## config.mk

```make
export PLATFORM = asap7
export DESIGN_NAME = switch_config_loader
export DESIGN_NICKNAME = d
export VERILOG_FILES = /design/src/rtl/switch_cfg_pkg.sv /design/src/rtl/switch_config_loader.sv
export SDC_FILE = /design/constraint.sdc
export NUM_CORES = 1
export LEC_CHECK = 0
export ABC_CLOCK_PERIOD_IN_PS = 625
export BUFFER_PORTS_ARGS = -buffer_cell BUFx2_ASAP7_75t_R
export CAP_MARGIN = 40
export CELL_PAD_IN_SITES_DETAIL_PLACEMENT = 1
export CELL_PAD_IN_SITES_GLOBAL_PLACEMENT = 2
export CORE_MARGIN = 1.2
export CORE_UTILIZATION = 44
export CORNER = WC
export CTS_CLUSTER_DIAMETER = 25
export CTS_CLUSTER_SIZE = 40
export DETAILED_ROUTE_END_ITERATION = 8
export PLACE_DENSITY = 0.88
export SLEW_MARGIN = 20
export SYNTH_ARGS = -nofsm -noshare
export SYNTH_HDL_FRONTEND = slang
export SYNTH_SLANG_ARGS = --single-unit
```

## constraint.sdc

```tcl
# times in ps, capacitances in fF
create_clock -name clk -period 625 [get_ports clk]
set_clock_uncertainty 5 [all_clocks]
set_input_delay 187.5 -clock clk [delete_from_list [all_inputs] [get_ports clk]]
set_output_delay 187.5 -clock clk [all_outputs]
set_load 0.5 [all_outputs]
```

## src/rtl/switch_cfg_pkg.sv

```systemverilog
// ---------------------------------------------------------------------------
// switch_cfg_pkg
// Shared definitions for the switch configuration loader: frame header
// constant, loader FSM state encoding and the payload byte-count helper.
// ---------------------------------------------------------------------------
package switch_cfg_pkg;

   localparam logic [7:0] CFG_HEADER = 8'hA5;

   typedef enum logic [1:0] {
      IDLE    = 2'd0,
      PAYLOAD = 2'd1,
      CSUM    = 2'd2,
      APPLY   = 2'd3
   } cfg_state_t;

   // Number of payload bytes needed to cover num_sw enables.
   function automatic int cfg_nbytes(input int num_sw);
      return (num_sw + 7) / 8;
   endfunction

endpackage

```

## src/rtl/switch_config_loader.sv

```systemverilog
// ---------------------------------------------------------------------------
// switch_config_loader
// Accepts framed configuration bytes (0xA5, NBYTES payload bytes, XOR
// checksum) and commits the assembled shadow register to the switch enables
// in a single cycle, so the fabric never sees a half-loaded routing state.
//
// Ports
//   clk        rising-edge clock
//   rst        asynchronous, active-high reset
//   cfg_data   configuration byte
//   cfg_valid  cfg_data valid
//   cfg_ready  loader can accept a byte (state decode only)
//   sw_clear   synchronous kill: enables off, frame aborted
//   enable     registered switch enables, bit i drives switch i
//   cfg_done   one-cycle pulse: frame committed
//   cfg_err    one-cycle pulse: checksum mismatch, frame discarded
//   busy       high whenever the FSM is not in IDLE
//   dbg_state  current FSM state, for observation only
//
// Handshake: a byte transfers on a rising edge where cfg_valid and cfg_ready
// are both high; cfg_valid may drop at any time and the FSM simply holds.
// cfg_ready depends only on the state register, never on cfg_valid.
// ---------------------------------------------------------------------------
module switch_config_loader
   import switch_cfg_pkg::*;
#(
   parameter int NUM_SW = 16
) (
   input  logic              clk,
   input  logic              rst,
   input  logic [7:0]        cfg_data,
   input  logic              cfg_valid,
   output logic              cfg_ready,
   input  logic              sw_clear,
   output logic [NUM_SW-1:0] enable,
   output logic              cfg_done,
   output logic              cfg_err,
   output logic              busy,
   output logic [1:0]        dbg_state
);

   localparam int NBYTES = cfg_nbytes(NUM_SW);
   localparam int CNT_W  = ($clog2(NBYTES + 1) < 1) ? 1 : $clog2(NBYTES + 1);
   localparam int SH_W   = 8 * NBYTES;

   cfg_state_t        r_state;
   cfg_state_t        w_state_nxt;
   logic [CNT_W-1:0]  r_cnt;
   logic [7:0]        r_acc;
   logic [7:0]        r_csum;
   logic [SH_W-1:0]   r_shadow;
   logic [NUM_SW-1:0] r_enable;
   logic              r_done;
   logic              r_err;
   logic              w_hs;
   logic              w_last_byte;
   logic              w_match;

   assign cfg_ready   = (r_state != APPLY);
   assign busy        = (r_state != IDLE);
   assign dbg_state   = r_state;
   assign enable      = r_enable;
   assign cfg_done    = r_done;
   assign cfg_err     = r_err;

   assign w_hs        = cfg_valid & cfg_ready;
   assign w_last_byte = (r_cnt == CNT_W'(NBYTES - 1));
   assign w_match     = (r_csum == r_acc);

   // State register.
   always_ff @(posedge clk or posedge rst) begin
      if (rst) begin
         r_state <= IDLE;
      end else begin
         r_state <= w_state_nxt;
      end
   end

   // Next-state logic; sw_clear overrides everything, including APPLY.
   always_comb begin
      w_state_nxt = r_state;
      if (sw_clear) begin
         w_state_nxt = IDLE;
      end else begin
         case (r_state)
            IDLE:    if (w_hs && (cfg_data == CFG_HEADER)) w_state_nxt = PAYLOAD;
            PAYLOAD: if (w_hs && w_last_byte)              w_state_nxt = CSUM;
            CSUM:    if (w_hs)                             w_state_nxt = APPLY;
            APPLY:                                         w_state_nxt = IDLE;
            default:                                       w_state_nxt = IDLE;
         endcase
      end
   end

   // Datapath: byte counter, XOR accumulator, shadow, commit.
   always_ff @(posedge clk or posedge rst) begin
      if (rst) begin
         r_cnt    <= '0;
         r_acc    <= '0;
         r_csum   <= '0;
         r_shadow <= '0;
         r_enable <= '0;
         r_done   <= 1'b0;
         r_err    <= 1'b0;
      end else begin
         r_done <= 1'b0;
         r_err  <= 1'b0;
         if (sw_clear) begin
            // Any same-cycle handshake is swallowed here.
            r_cnt    <= '0;
            r_acc    <= '0;
            r_enable <= '0;
         end else begin
            case (r_state)
               IDLE: begin
                  if (w_hs && (cfg_data == CFG_HEADER)) begin
                     r_cnt <= '0;
                     r_acc <= '0;
                  end
               end
               PAYLOAD: begin
                  if (w_hs) begin
                     for (int j = 0; j < NBYTES; j++) begin
                        if (r_cnt == CNT_W'(j)) r_shadow[8*j +: 8] <= cfg_data;
                     end
                     // Full byte is folded in, even bits above NUM_SW.
                     r_acc <= r_acc ^ cfg_data;
                     r_cnt <= r_cnt + CNT_W'(1);
                  end
               end
               CSUM: begin
                  if (w_hs) r_csum <= cfg_data;
               end
               APPLY: begin
                  if (w_match) begin
                     r_enable <= r_shadow[NUM_SW-1:0];
                     r_done   <= 1'b1;
                  end else begin
                     r_err    <= 1'b1;
                  end
               end
               default: ;
            endcase
         end
      end
   end

endmodule
```

==> results of run 1 <==
[logic make-up after synthesis]
group,after synthesis,share of synthesized area (%)
compound gates,59,17.7
flops,54,53.1
xor+xnor,8,3.63
other cells,1,0.114
simple gates,73,17.1
buf+inv,42,8.36
[flip-flops by register name, summed over array words and instances (netlist names)]
register and cells:
dbg_state 2, r_csum 8, cfg_err 1, r_shadow 16, r_acc 8, enable 16
cfg_done 1, r_cnt 2
[synth_stat cells (all sizes together)]
master | count | area (um2)
INV | 29 | 1.33
BUF | 13 | 1.90
NAND2 | 29 | 2.60
TIEHI | 1 | 0.0437
AND4 | 6 | 0.642
AND3 | 9 | 0.787
NOR2 | 18 | 1.57
AO21 | 11 | 0.962
OA21 | 24 | 2.45
OAI22 | 16 | 2.33
AO221 | 4 | 0.583
AND2 | 2 | 0.175
OAI21 | 1 | 0.117
XNOR2 | 8 | 1.40
DFFASRHQN | 54 | 20.5
OA211 | 1 | 0.117
AOI21 | 1 | 0.117
OR4 | 1 | 0.102
OR3 | 7 | 0.612
OR2 | 1 | 0.0875
AO22 | 1 | 0.131
[area by class of cell]
cell class                 count  area share (%)
clock buffer                   5           0.814
clock inverter                 3            1.11
inverter                      29            2.99
multi-input combinational    140            33.0
sequential                    54            45.7
tap                           68            4.43
tie                           54            5.27
timing repair buffer          39            6.67
[per-layer routing]
metal	up-vias	part of all wire (%)	global-route usage, %
M5	0	3.4	1.80
M4	22	7.1	1.54
M1	887	-	-
M7	-	0	0
M6	0	0	0
M2	1375	39	14.3
M3	114	51	14.2
[worst paths after layout]
kind,from,end,slack (ps)
min in group asynchronous,rst,r_shadow[9]$_DFFE_PP0P_,113
hold reg to reg,r_shadow[1]$_DFFE_PP0P_,enable[1]$_DFFE_PP0P_,71
setup / recovery,dbg_state[1]$_DFFE_PP0P_,cfg_ready,98
max in group asynchronous,rst,enable[13]$_DFFE_PP0P_,350
hold / removal,r_shadow[1]$_DFFE_PP0P_,enable[1]$_DFFE_PP0P_,71
setup reg to reg,r_acc[6]$_DFFE_PP0P_,enable[0]$_DFFE_PP0P_,130
[layout by cell type, fill, tap and decap left out]
cell / netlist / final
NAND2x2: 1 / 1
BUFx2: 4 / 40
CKINVDCx5p33: 0 / 1
INVx1: 27 / 26
AO21x1: 11 / 11
OAI22x1: 16 / 16
INVx4: 1 / 3
AND3x1: 9 / 9
BUFx4f: 0 / 2
INVx2: 1 / 2
TIEHIx1: 1 / 54
NAND2x1: 28 / 28
BUFx3: 1 / 1
OAI21x1: 1 / 1
BUFx5: 0 / 1
AND4x2: 2 / 2
AO22x1: 1 / 1
DFFASRHQNx1: 54 / 54
XNOR2x1: 8 / 8
AND2x2: 2 / 2
OR3x1: 7 / 7
OA21x2: 24 / 24
OA211x2: 1 / 1
OR2x2: 1 / 1
OR4x1: 1 / 1
AO221x1: 4 / 4
NOR2x1: 18 / 18
AND4x1: 4 / 4
AOI21x1: 1 / 1
[power groups by stage]
| stage | Combinational [uW] | Clock (uW) | Sequential [uW] |
|---|---|---|---|
| final | 12.2 | 36.7 | 58.5 |
| after global routing | 13.2 | 39.1 | 58.7 |
| after CTS | 12.3 | 37.3 | 58.6 |
| after detailed placement | 12.2 | 0 | 60.4 |
| after global placement | 12.2 | 0 | 60.4 |
| after floorplan | 9.23 | 0 | 60.3 |
[metrics by stage]
| stage | hold slack [ps] | cell area (um2) |
|---|---|---|
| after floorplan | 74.5 | 40.8 |
| after global placement | 78.9 | 43.7 |
| final | 71.1 | 44.8 |
| after global routing | 72.1 | 44.8 |
| after CTS | 70.8 | 44.8 |
| after detailed placement | 79.2 | 43.9 |
==> flow_summary_export.csv, run 1 <==
group,metric,value,unit
timing,fin_crit_sh,84.4,%
timing,tns,0,ps
drt,dr.pass1.iters,2,
power,p_sw_share,34.2,%
drt,drc_errors,0,
timing,fmax,1.90,GHz
timing,setup_slack,97.6,ps
final_layout,synthToLayoutAreaGrowth,16.3,%
final_layout,layout.cells.non_filler,392,
clock_tree,cts_setup_buffers,0,
global_route,grt_usage,6.56,%
placed_design,gp_congestion,0.541,
final_layout,final.fill_count,565,
drt,wl_m3,360,um
critical_path,cp_max_fo,8,
power,p_clk_share,34.1,%
global_route,grt_pass1_vias,2355,
drt,drt-m2-wl,273,um
timing,setup_viol,0,
critical_path,cp_top_family,"flip-flops",
critical_path,startpoint_type,"flip-flop",
drt,m4_length,50,um
clock_tree,root_buffer,"BUFx2",
global_route,grt.overflow.total,0,
worst_hold_path,hold_path_class,"reg2reg",
clock_tree,cts_tree,"done",
power,pwr-share-comb,11.4,%
final_layout,finish.utilization,52.5,%
timing,finalHoldViolCount,0,
clock_tree,cts_buffers,5,
synth,yosysSeqAreaShare,53.1,%
clock_tree,clockBufferDepth,2,
critical_path,critPathSlowestCell,"DFFASRHQNx1",
clock_tree,clk_latency,91,ps
timing,slew_headroom,30.4,%
synth,avgSynthCellArea,0.163,um2
critical_path,crit_buf_inv,1,
critical_path,cp.required,433,ps
power,p_leak,0.474,uW
synth,yosysWarnings,1,
timing,tightest_slew,223,ps
global_route,grt_max_degree,34,
floorplanning,coreArea,85.3,um2
floorplanning,die_w,11.8,um
drt,drt_iter0_markers,88,
clock_tree,cts_resized,0,
critical_path,crit_path_end_kind,"output pin",
worst_hold_path,hold_depth,1,
synth,syn-instance-count,237,
synth,synth-seq-cells,54,
placed_design,post-place-ws,100,ps
power,power_density,2400,nW/um2
global_route,grt_first_pass_wirelength,1170,um
final_layout,multi_input_area,14.8,um2
floorplanning,die_y,11.8,um
floorplanning,num_io_pins,34,
critical_path,cp_slowest_stage_delay,153,ps
power,ir_drop,1.02,mV
synth,syn_area,38.5,um2
clock_tree,hold_buffers,0,
final_layout,final_nets,335,
clock_tree,cts.sinks,54,
power,power_switching,36.7,uW
flow_run,drv_cap,0,
timing,period_minus_slack,527,ps
drt,wl_per_cell,1.81,um
floorplanning,initial_core_util,45.2,%
final_layout,layout-drive-gt1-share,25.0,%
drt,postRouteWirelength,709,um
power,p_seq_share,54.5,%
final_layout,diodes,0,
power,total_power,107,uW
floorplanning,die-area,138,um2
critical_path,cp_num_cells,2,
clock_tree,path_clk_slew,83,ps
clock_tree,h-tree-depth,2,
status,status,"finished, final reports clean",
drt,ant_nets,0,
timing,rsz0062_at_grt,"false",
drt,vias,2398,
critical_path,reg2regPathDepth,7,
floorplanning,rows,34,
power,p_int,70.3,uW
critical_path,crit_type,"reg2out",
critical_path,worstPathArrival,335,ps
critical_path,path_cells,"OR2x2, BUFx2",
final_layout,regArea,20.5,um2
drt,vias_per_cell,6.12,
placed_design,io_buffers,33,
timing,slew_viol_final,0,
placed_design,place_inst,384,
synth,ys_types,28,
placed_design,place_hpwl,516,um
No activity file was read; power rests on OpenSTA's default activity.
==> inputs of run 2 (changes only) <==
--- a/config.mk
+++ b/config.mk
@@ -5,18 +5,19 @@
 export SDC_FILE = /design/constraint.sdc
 export NUM_CORES = 1
 export LEC_CHECK = 0
-export ABC_CLOCK_PERIOD_IN_PS = 625
+export ABC_AREA = 1
+export ABC_CLOCK_PERIOD_IN_PS = 550
 export BUFFER_PORTS_ARGS = -buffer_cell BUFx2_ASAP7_75t_R
 export CAP_MARGIN = 40
 export CELL_PAD_IN_SITES_DETAIL_PLACEMENT = 1
 export CELL_PAD_IN_SITES_GLOBAL_PLACEMENT = 2
 export CORE_MARGIN = 1.2
-export CORE_UTILIZATION = 44
+export CORE_UTILIZATION = 41
 export CORNER = WC
 export CTS_CLUSTER_DIAMETER = 25
 export CTS_CLUSTER_SIZE = 40
 export DETAILED_ROUTE_END_ITERATION = 8
-export PLACE_DENSITY = 0.88
+export PLACE_DENSITY = 0.83
 export SLEW_MARGIN = 20
 export SYNTH_ARGS = -nofsm -noshare
 export SYNTH_HDL_FRONTEND = slang
==> constraint.sdc (replaced) <==
# times in ps, capacitances in fF
create_clock -name clk -period 550 [get_ports clk]
set_clock_uncertainty 5 [all_clocks]
set_input_delay 165 -clock clk [delete_from_list [all_inputs] [get_ports clk]]
set_output_delay 165 -clock clk [all_outputs]
set_load 0.5 [all_outputs]
==> flow_summary_export.csv, run 2 <==
group,metric,value,unit
synth,ys_types,28,
global_route,grt_usage,5.93,%
synth,async_flop_share,100,%
global_route,grt_max_degree,30,
timing,fmax,1.91,GHz
synth,yosysSeqAreaShare,45.2,%
synth,synth-seq-cells,54,
final_layout,final_nets,395,
floorplanning,die-area,167,um2
global_route,m3_usage,12.5,%
clock_tree,clockBufferDepth,2,
global_route,grt_util_m4,1.56,%
drt,m4_length,39,um
floorplanning,die_y,12.9,um
placed_design,place_hpwl,605,um
clock_tree,cts_resized,0,
synth,synthTopCellsByCount,"DFFASRHQNx1, INVx1, NOR2x1",
synth,syn_area,45.3,um2
timing,slew_headroom,43.2,%
floorplanning,initial_core_util,42.4,%
final_layout,layout.cells.non_filler,460,
worst_hold_path,hold_path_class,"reg2reg",
clock_tree,cts_setup_buffers,0,
synth,yosysTopAreaCellShare,45.2,%
timing,setup_viol,0,
clock_tree,path_clk_slew,76,ps
critical_path,crit_path_end_kind,"output pin",
flow_run,drv_cap,0,
timing,rsz0062_at_grt,"false",
floorplanning,die_w,12.9,um
synth,yosysTopAreaCell,"DFFASRHQNx1",
critical_path,cp.required,380,ps
drt,vias,2681,
timing,tns,0,ps
critical_path,cp_max_fo,7,
timing,slew_viol_final,0,
final_layout,synthToLayoutAreaGrowth,14.3,%
final_layout,finish.utilization,48.5,%
clock_tree,root_buffer,"BUFx2",
critical_path,crit_buf_inv,2,
synth,syn-instance-count,295,
global_route,grt.busiest_layer,"M2",
placed_design,io_buffers,33,
power,p_leak,0.473,uW
critical_path,startpoint_type,"flip-flop",
global_route,grt_first_pass_wirelength,1280,um
drt,dr.pass1.iters,2,
floorplanning,num_io_pins,34,
drt,drt-m2-wl,316,um
synth,synthTopCellsByArea,"DFFASRHQNx1, NAND3x1, XOR2x2, OAI21x1, NOR2x1",
synth,avgSynthCellArea,0.154,um2
critical_path,path_cells,"INVx2, NAND2x2, BUFx2",
critical_path,critPathSlowestCell,"DFFASRHQNx1",
drt,wl_per_cell,1.65,um
drt,drc_errors,0,
timing,fin_crit_sh,95.1,%
clock_tree,cts.sinks,54,
synth,synth_ff_type,"DFFASRHQNx1",
final_layout,mostFrequentLayoutCells,"DFFASRHQNx1, TIEHIx1, INVx1",
timing,finalHoldViolCount,0,
global_route,use_m2,13.3,%
drt,ant_nets,0,
clock_tree,cts_tree,"done",
clock_tree,clk_latency,89,ps
floorplanning,rows,38,
critical_path,crit_type,"reg2out",
drt,wl_m3,385,um
floorplanning,coreArea,107,um2
critical_path,cp_top_family,"flip-flops",
power,power_density,6020,nW/um2
synth,yosysWarnings,1,
placed_design,gp_congestion,0.534,
timing,period_minus_slack,523,ps
critical_path,cp_slowest_stage_delay,147,ps
drt,drt_iter0_markers,48,
final_layout,diodes,0,
clock_tree,hold_buffers,0,
global_route,grt.overflow.total,0,
clock_tree,h-tree-depth,2,
timing,hold_slack,74.1,ps
status,status,"finished, final reports clean",
global_route,grt_pass1_vias,2631,
drt,postRouteWirelength,761,um
power,ir_drop,1.46,mV
final_layout,layout-drive-gt1-share,25.3,%
timing,tightest_slew,182,ps
clock_tree,cts_buffers,5,
synth,yosysMostFrequentCell,"DFFASRHQNx1",
critical_path,worstPathArrival,353,ps
placed_design,place_inst,452,
drt,vias_per_cell,5.83,
-- run 2: cell types whose count changed in the layout (fill, tap and decap cells not counted), sizes merged, moves of 14 or more --
cell / previous run / this run
OA21: 24 / 0
XOR2: 0 / 17
OAI21: 1 / 23
INV: 31 / 51
NOR2: 18 / 32
NAND3: 0 / 17
-- run 2: worst paths after layout --
kind / start / slack [ps] / cells after the start / to
worst max-delay path: dbg_state[1]$_DFFE_PP0P_ / 27 / 3 / cfg_ready
worst min-delay path: enable[7]$_DFFE_PP0P_ / 74 / 1 / enable[7]$_DFFE_PP0P_
worst max register to register: r_acc[6]$_DFFE_PP0P_ / 90 / 8 / enable[14]$_DFFE_PP0P_
worst min register to register: enable[7]$_DFFE_PP0P_ / 74 / 1 / enable[7]$_DFFE_PP0P_
max in group asynchronous: rst / 304 / 3 / r_shadow[15]$_DFFE_PP0P_
min in group asynchronous: rst / 100 / 2 / enable[13]$_DFFE_PP0P_
-- run 2: power breakdown --
| group | internal, uW | switching, uW |
|---|---|---|
| Combinational | 67.1 | 71.5 |
| Sequential | 110 | 23.7 |
| Clock | 10.3 | 28.9 |
| Total | 187 | 124 |
-- run 2: worst register-to-register path: cells and delay by family (launching register included) --
kind	cells	stage delay, ps
AOI/OAI and AO/OA	2	62
xor gates and xnor gates	1	70
buffers and inverters	2	90
and+or+nand+nor	3	77
DFF	1	129
-- run 2: per-stage QoR --
step | area (um2) | power [uW] | setup slack, ps
after floorplan | 47.6 | 263 | 116
after global placement | 51.0 | 273 | 73.0
after detailed placement | 51.2 | 277 | 65.7
after CTS | 51.8 | 314 | 21.5
after global routing | 51.8 | 326 | 5.10
final | 51.8 | 312 | 27.0
-- run 2: layout make-up --
class,instances,area (um2)
clock buffers,6,0.437
clock inverters,2,0.160
fillers,718,55.1
inverters,49,2.39
multi-input cells,181,20.8
flip-flops and latches,54,20.5
well taps,76,2.22
tie cells,54,2.36
repair buffers,38,2.95
-- run 2: cell families (layout without fill, tap and decap cells) --
| logic type | after synthesis | after routing | synth area share (%) |
|---|---|---|---|
| DFF | 54 | 54 | 45.2 |
| and+or+nand+nor | 96 | 96 | 22.1 |
| buffers and inverters | 59 | 95 | 8.75 |
| other | 1 | 54 | 0.0965 |
| xor gates and xnor gates | 25 | 25 | 8.85 |
| AOI/OAI and AO/OA | 60 | 60 | 15.0 |
-- run 2: metal layers --
layer / vias to the layer above / part of all wire, %
M6: 0 / 0
M3: 88 / 51
M2: 1523 / 42
M1: 1047 / -
M4: 23 / 5.1
M7: - / 0
M5: 0 / 2.5
==> inputs of run 3 (changes only) <==
--- a/config.mk
+++ b/config.mk
@@ -6,18 +6,18 @@
 export NUM_CORES = 1
 export LEC_CHECK = 0
 export ABC_AREA = 1
-export ABC_CLOCK_PERIOD_IN_PS = 550
+export ABC_CLOCK_PERIOD_IN_PS = 420
 export BUFFER_PORTS_ARGS = -buffer_cell BUFx2_ASAP7_75t_R
 export CAP_MARGIN = 40
 export CELL_PAD_IN_SITES_DETAIL_PLACEMENT = 1
 export CELL_PAD_IN_SITES_GLOBAL_PLACEMENT = 2
 export CORE_MARGIN = 1.2
-export CORE_UTILIZATION = 41
+export CORE_UTILIZATION = 37
 export CORNER = WC
 export CTS_CLUSTER_DIAMETER = 25
 export CTS_CLUSTER_SIZE = 40
 export DETAILED_ROUTE_END_ITERATION = 8
-export PLACE_DENSITY = 0.83
+export PLACE_DENSITY = 0.79
 export SLEW_MARGIN = 20
 export SYNTH_ARGS = -nofsm -noshare
 export SYNTH_HDL_FRONTEND = slang
==> constraint.sdc (replaced) <==
# times in ps, capacitances in fF
create_clock -name clk -period 420 [get_ports clk]
set_clock_uncertainty 5 [all_clocks]
set_input_delay 126 -clock clk [delete_from_list [all_inputs] [get_ports clk]]
set_output_delay 126 -clock clk [all_outputs]
set_load 0.5 [all_outputs]
==> flow_summary_export.csv, run 3 (same netlist as run 2, synthesis figures left out) <==
group,metric,value,unit
timing,fin_crit_sh,101,%
critical_path,crit_buf_inv,2,
final_layout,final_cell_area,54.6,um2
clock_tree,cts_buffers,5,
drt,dr.pass1.iters,3,
placed_design,post-place-ws,14.5,ps
floorplanning,die_w,13.5,um
critical_path,cp_max_fo,3,
final_layout,layout-drive-gt1-share,30.3,%
clock_tree,h-tree-depth,2,
global_route,grt_pass1_vias,2680,
critical_path,r2r-start,"dbg_state[0]$_DFFE_PP0P_",
power,p_leak,0.526,uW
critical_path,startpoint,"dbg_state[1]$_DFFE_PP0P_",
clock_tree,clk_latency,86,ps
timing,tightest_slew,180,ps
final_layout,multi_input_area,20.8,um2
power,pwr-share-comb,45.8,%
critical_path,cp_common_cell,"BUFx3",
final_layout,synthToLayoutAreaGrowth,20.5,%
final_layout,layout.cells.non_filler,492,
status,violations,"negative setup slack",
placed_design,post_dp_cell_area,53.0,um2
power,p_clk_share,15.6,%
final_layout,mostFrequentLayoutCells,"BUFx2, DFFASRHQNx1, TIEHIx1",
critical_path,cp_slowest_stage_delay,114,ps
timing,slew_viol_final,0,
placed_design,place_hpwl,626,um
final_layout,diodes,0,
power,p_seq_share,38.5,%
floorplanning,die_y,13.5,um
global_route,grt_max_degree,55,
drt,wl_per_cell,1.61,um
final_layout,final_common_cell,"BUFx2",
critical_path,cp_top_family,"flip-flops",
floorplanning,num_io_pins,34,
floorplanning,initial_core_util,38.1,%
global_route,grt_first_pass_wirelength,1310,um
clock_tree,path_clk_slew,45,ps
drt,vias_per_cell,5.55,
critical_path,crit_type,"reg2out",
clock_tree,cts_tree,"done",
final_layout,regArea,20.5,um2
power,total_power,446,uW
timing,setup_viol,2,
global_route,grt_usage,5.58,%
drt,postRouteWirelength,791,um
critical_path,critPathSlowestCell,"DFFASRHQNx1",
worst_hold_path,hold_path_class,"in2reg",
timing,period_minus_slack,425,ps
clock_tree,cts.sinks,54,
status,status,"complete, but fails checks",
clock_tree,root_buffer,"BUFx4",
global_route,grt.overflow.total,0,
flow_run,drv_cap,0,
power,power_density,8170,nW/um2
drt,drt_iter0_markers,15,
clock_tree,clockBufferDepth,2,
timing,fmax,2.35,GHz
clock_tree,hold_buffers,0,
critical_path,startpoint_type,"flip-flop",
placed_design,gp_congestion,0.522,
drt,vias,2729,
placed_design,io_buffers,33,
timing,setup_slack,-4.82,ps
timing,finalHoldViolCount,0,
placed_design,place_inst,477,
final_layout,final.fill_count,764,
drt,ant_nets,0,
critical_path,worstPathArrival,294,ps
power,power_switching,166,uW
timing,slew_headroom,43.7,%
critical_path,path_cells,"BUFx3, NAND2x1, BUFx3",
floorplanning,coreArea,119,um2
power,p_sw_share,37.3,%
floorplanning,rows,40,
worst_hold_path,hold_start,"cfg_data[7]",
power,p_int,279,uW
timing,rsz0062_at_grt,"true",
critical_path,crit_path_end_kind,"output pin",
critical_path,cp.required,289,ps
drt,drc_errors,0,
power,ir_drop,2.74,mV
floorplanning,die-area,181,um2
final_layout,final_nets,423,
run 3: worst register-to-register path: stages (launching register included):
cell         delay, ps
DFFASRHQNx1        128
INVx4               29
BUFx3               40
AND4x2              58
INVx4               15
NOR2x2              52
AO21x2              54
run 3: layout make-up:
cell class / instances / area share, %
Timing Repair Buffer: 66 / 9.56
Inverter: 49 / 4.38
Multi-Input combinational cell: 181 / 38.2
Clock buffer: 7 / 1.63
Tie cell: 54 / 4.33
Sequential cell: 54 / 37.5
Tap cell: 80 / 4.27
Clock inverter: 1 / 0.160
run 3: timing repair:
action | 4_1_cts | 5_1_grt
gates resized for setup | 1 | 4
setup buffers | 4 | 3
endpoints found under the setup margin | 3 | 16
pin swaps | 2 | 1
run 3: power by group through the flow:
stage	logic (uW)	registers, uW	clock network, uW
after floorplan	171	173	0
after detailed placement	196	176	0
after CTS	202	172	71.1
after global placement	193	175	0
final	205	172	69.8
after global routing	216	175	74.5
run 3: metal layers:
metal / vias to the layer above / GRT usage [%] / wire length (um) / share of wire [%]
M1: 1103 / - / - / -
M2: 1540 / 12.6 / 340 / 43
M3: 66 / 11.7 / 400 / 51
M4: 20 / 1.53 / 31 / 3.9
M5: 0 / 1.22 / 18 / 2.3
M6: 0 / 0 / 0 / 0
M7: - / 0 / 0 / 0
run 3: path summary, 6_finish.rpt:
| kind | slack, ps | endpoint | cells after the start |
|---|---|---|---|
| max in group asynchronous | 274 | r_acc[1]$_DFFE_PP0P_ | 3 |
| hold / removal | 68 | r_csum[7]$_DFFE_PP0P_ | 3 |
| hold reg to reg | 76 | enable[0]$_DFFE_PP0P_ | 1 |
| min in group asynchronous | 85 | enable[12]$_DFFE_PP0P_ | 3 |
| setup / recovery | -5 | busy | 3 |
| setup reg to reg | 13 | r_shadow[8]$_DFFE_PP0P_ | 6 |
run 3: through the flow:
| stage | hold slack (ps) | utilization [%] | TNS, ps |
|---|---|---|---|
| floorplan | 74.4 | - | 0 |
| global placement | 77.6 | 44.6 | 0 |
| detailed placement | 78.3 | 44.6 | 0 |
| CTS | 67.8 | 45.6 | -13.7 |
| global route | 65.9 | 45.9 | -24.7 |
| finish | 68.0 | 45.9 | -5.70 |
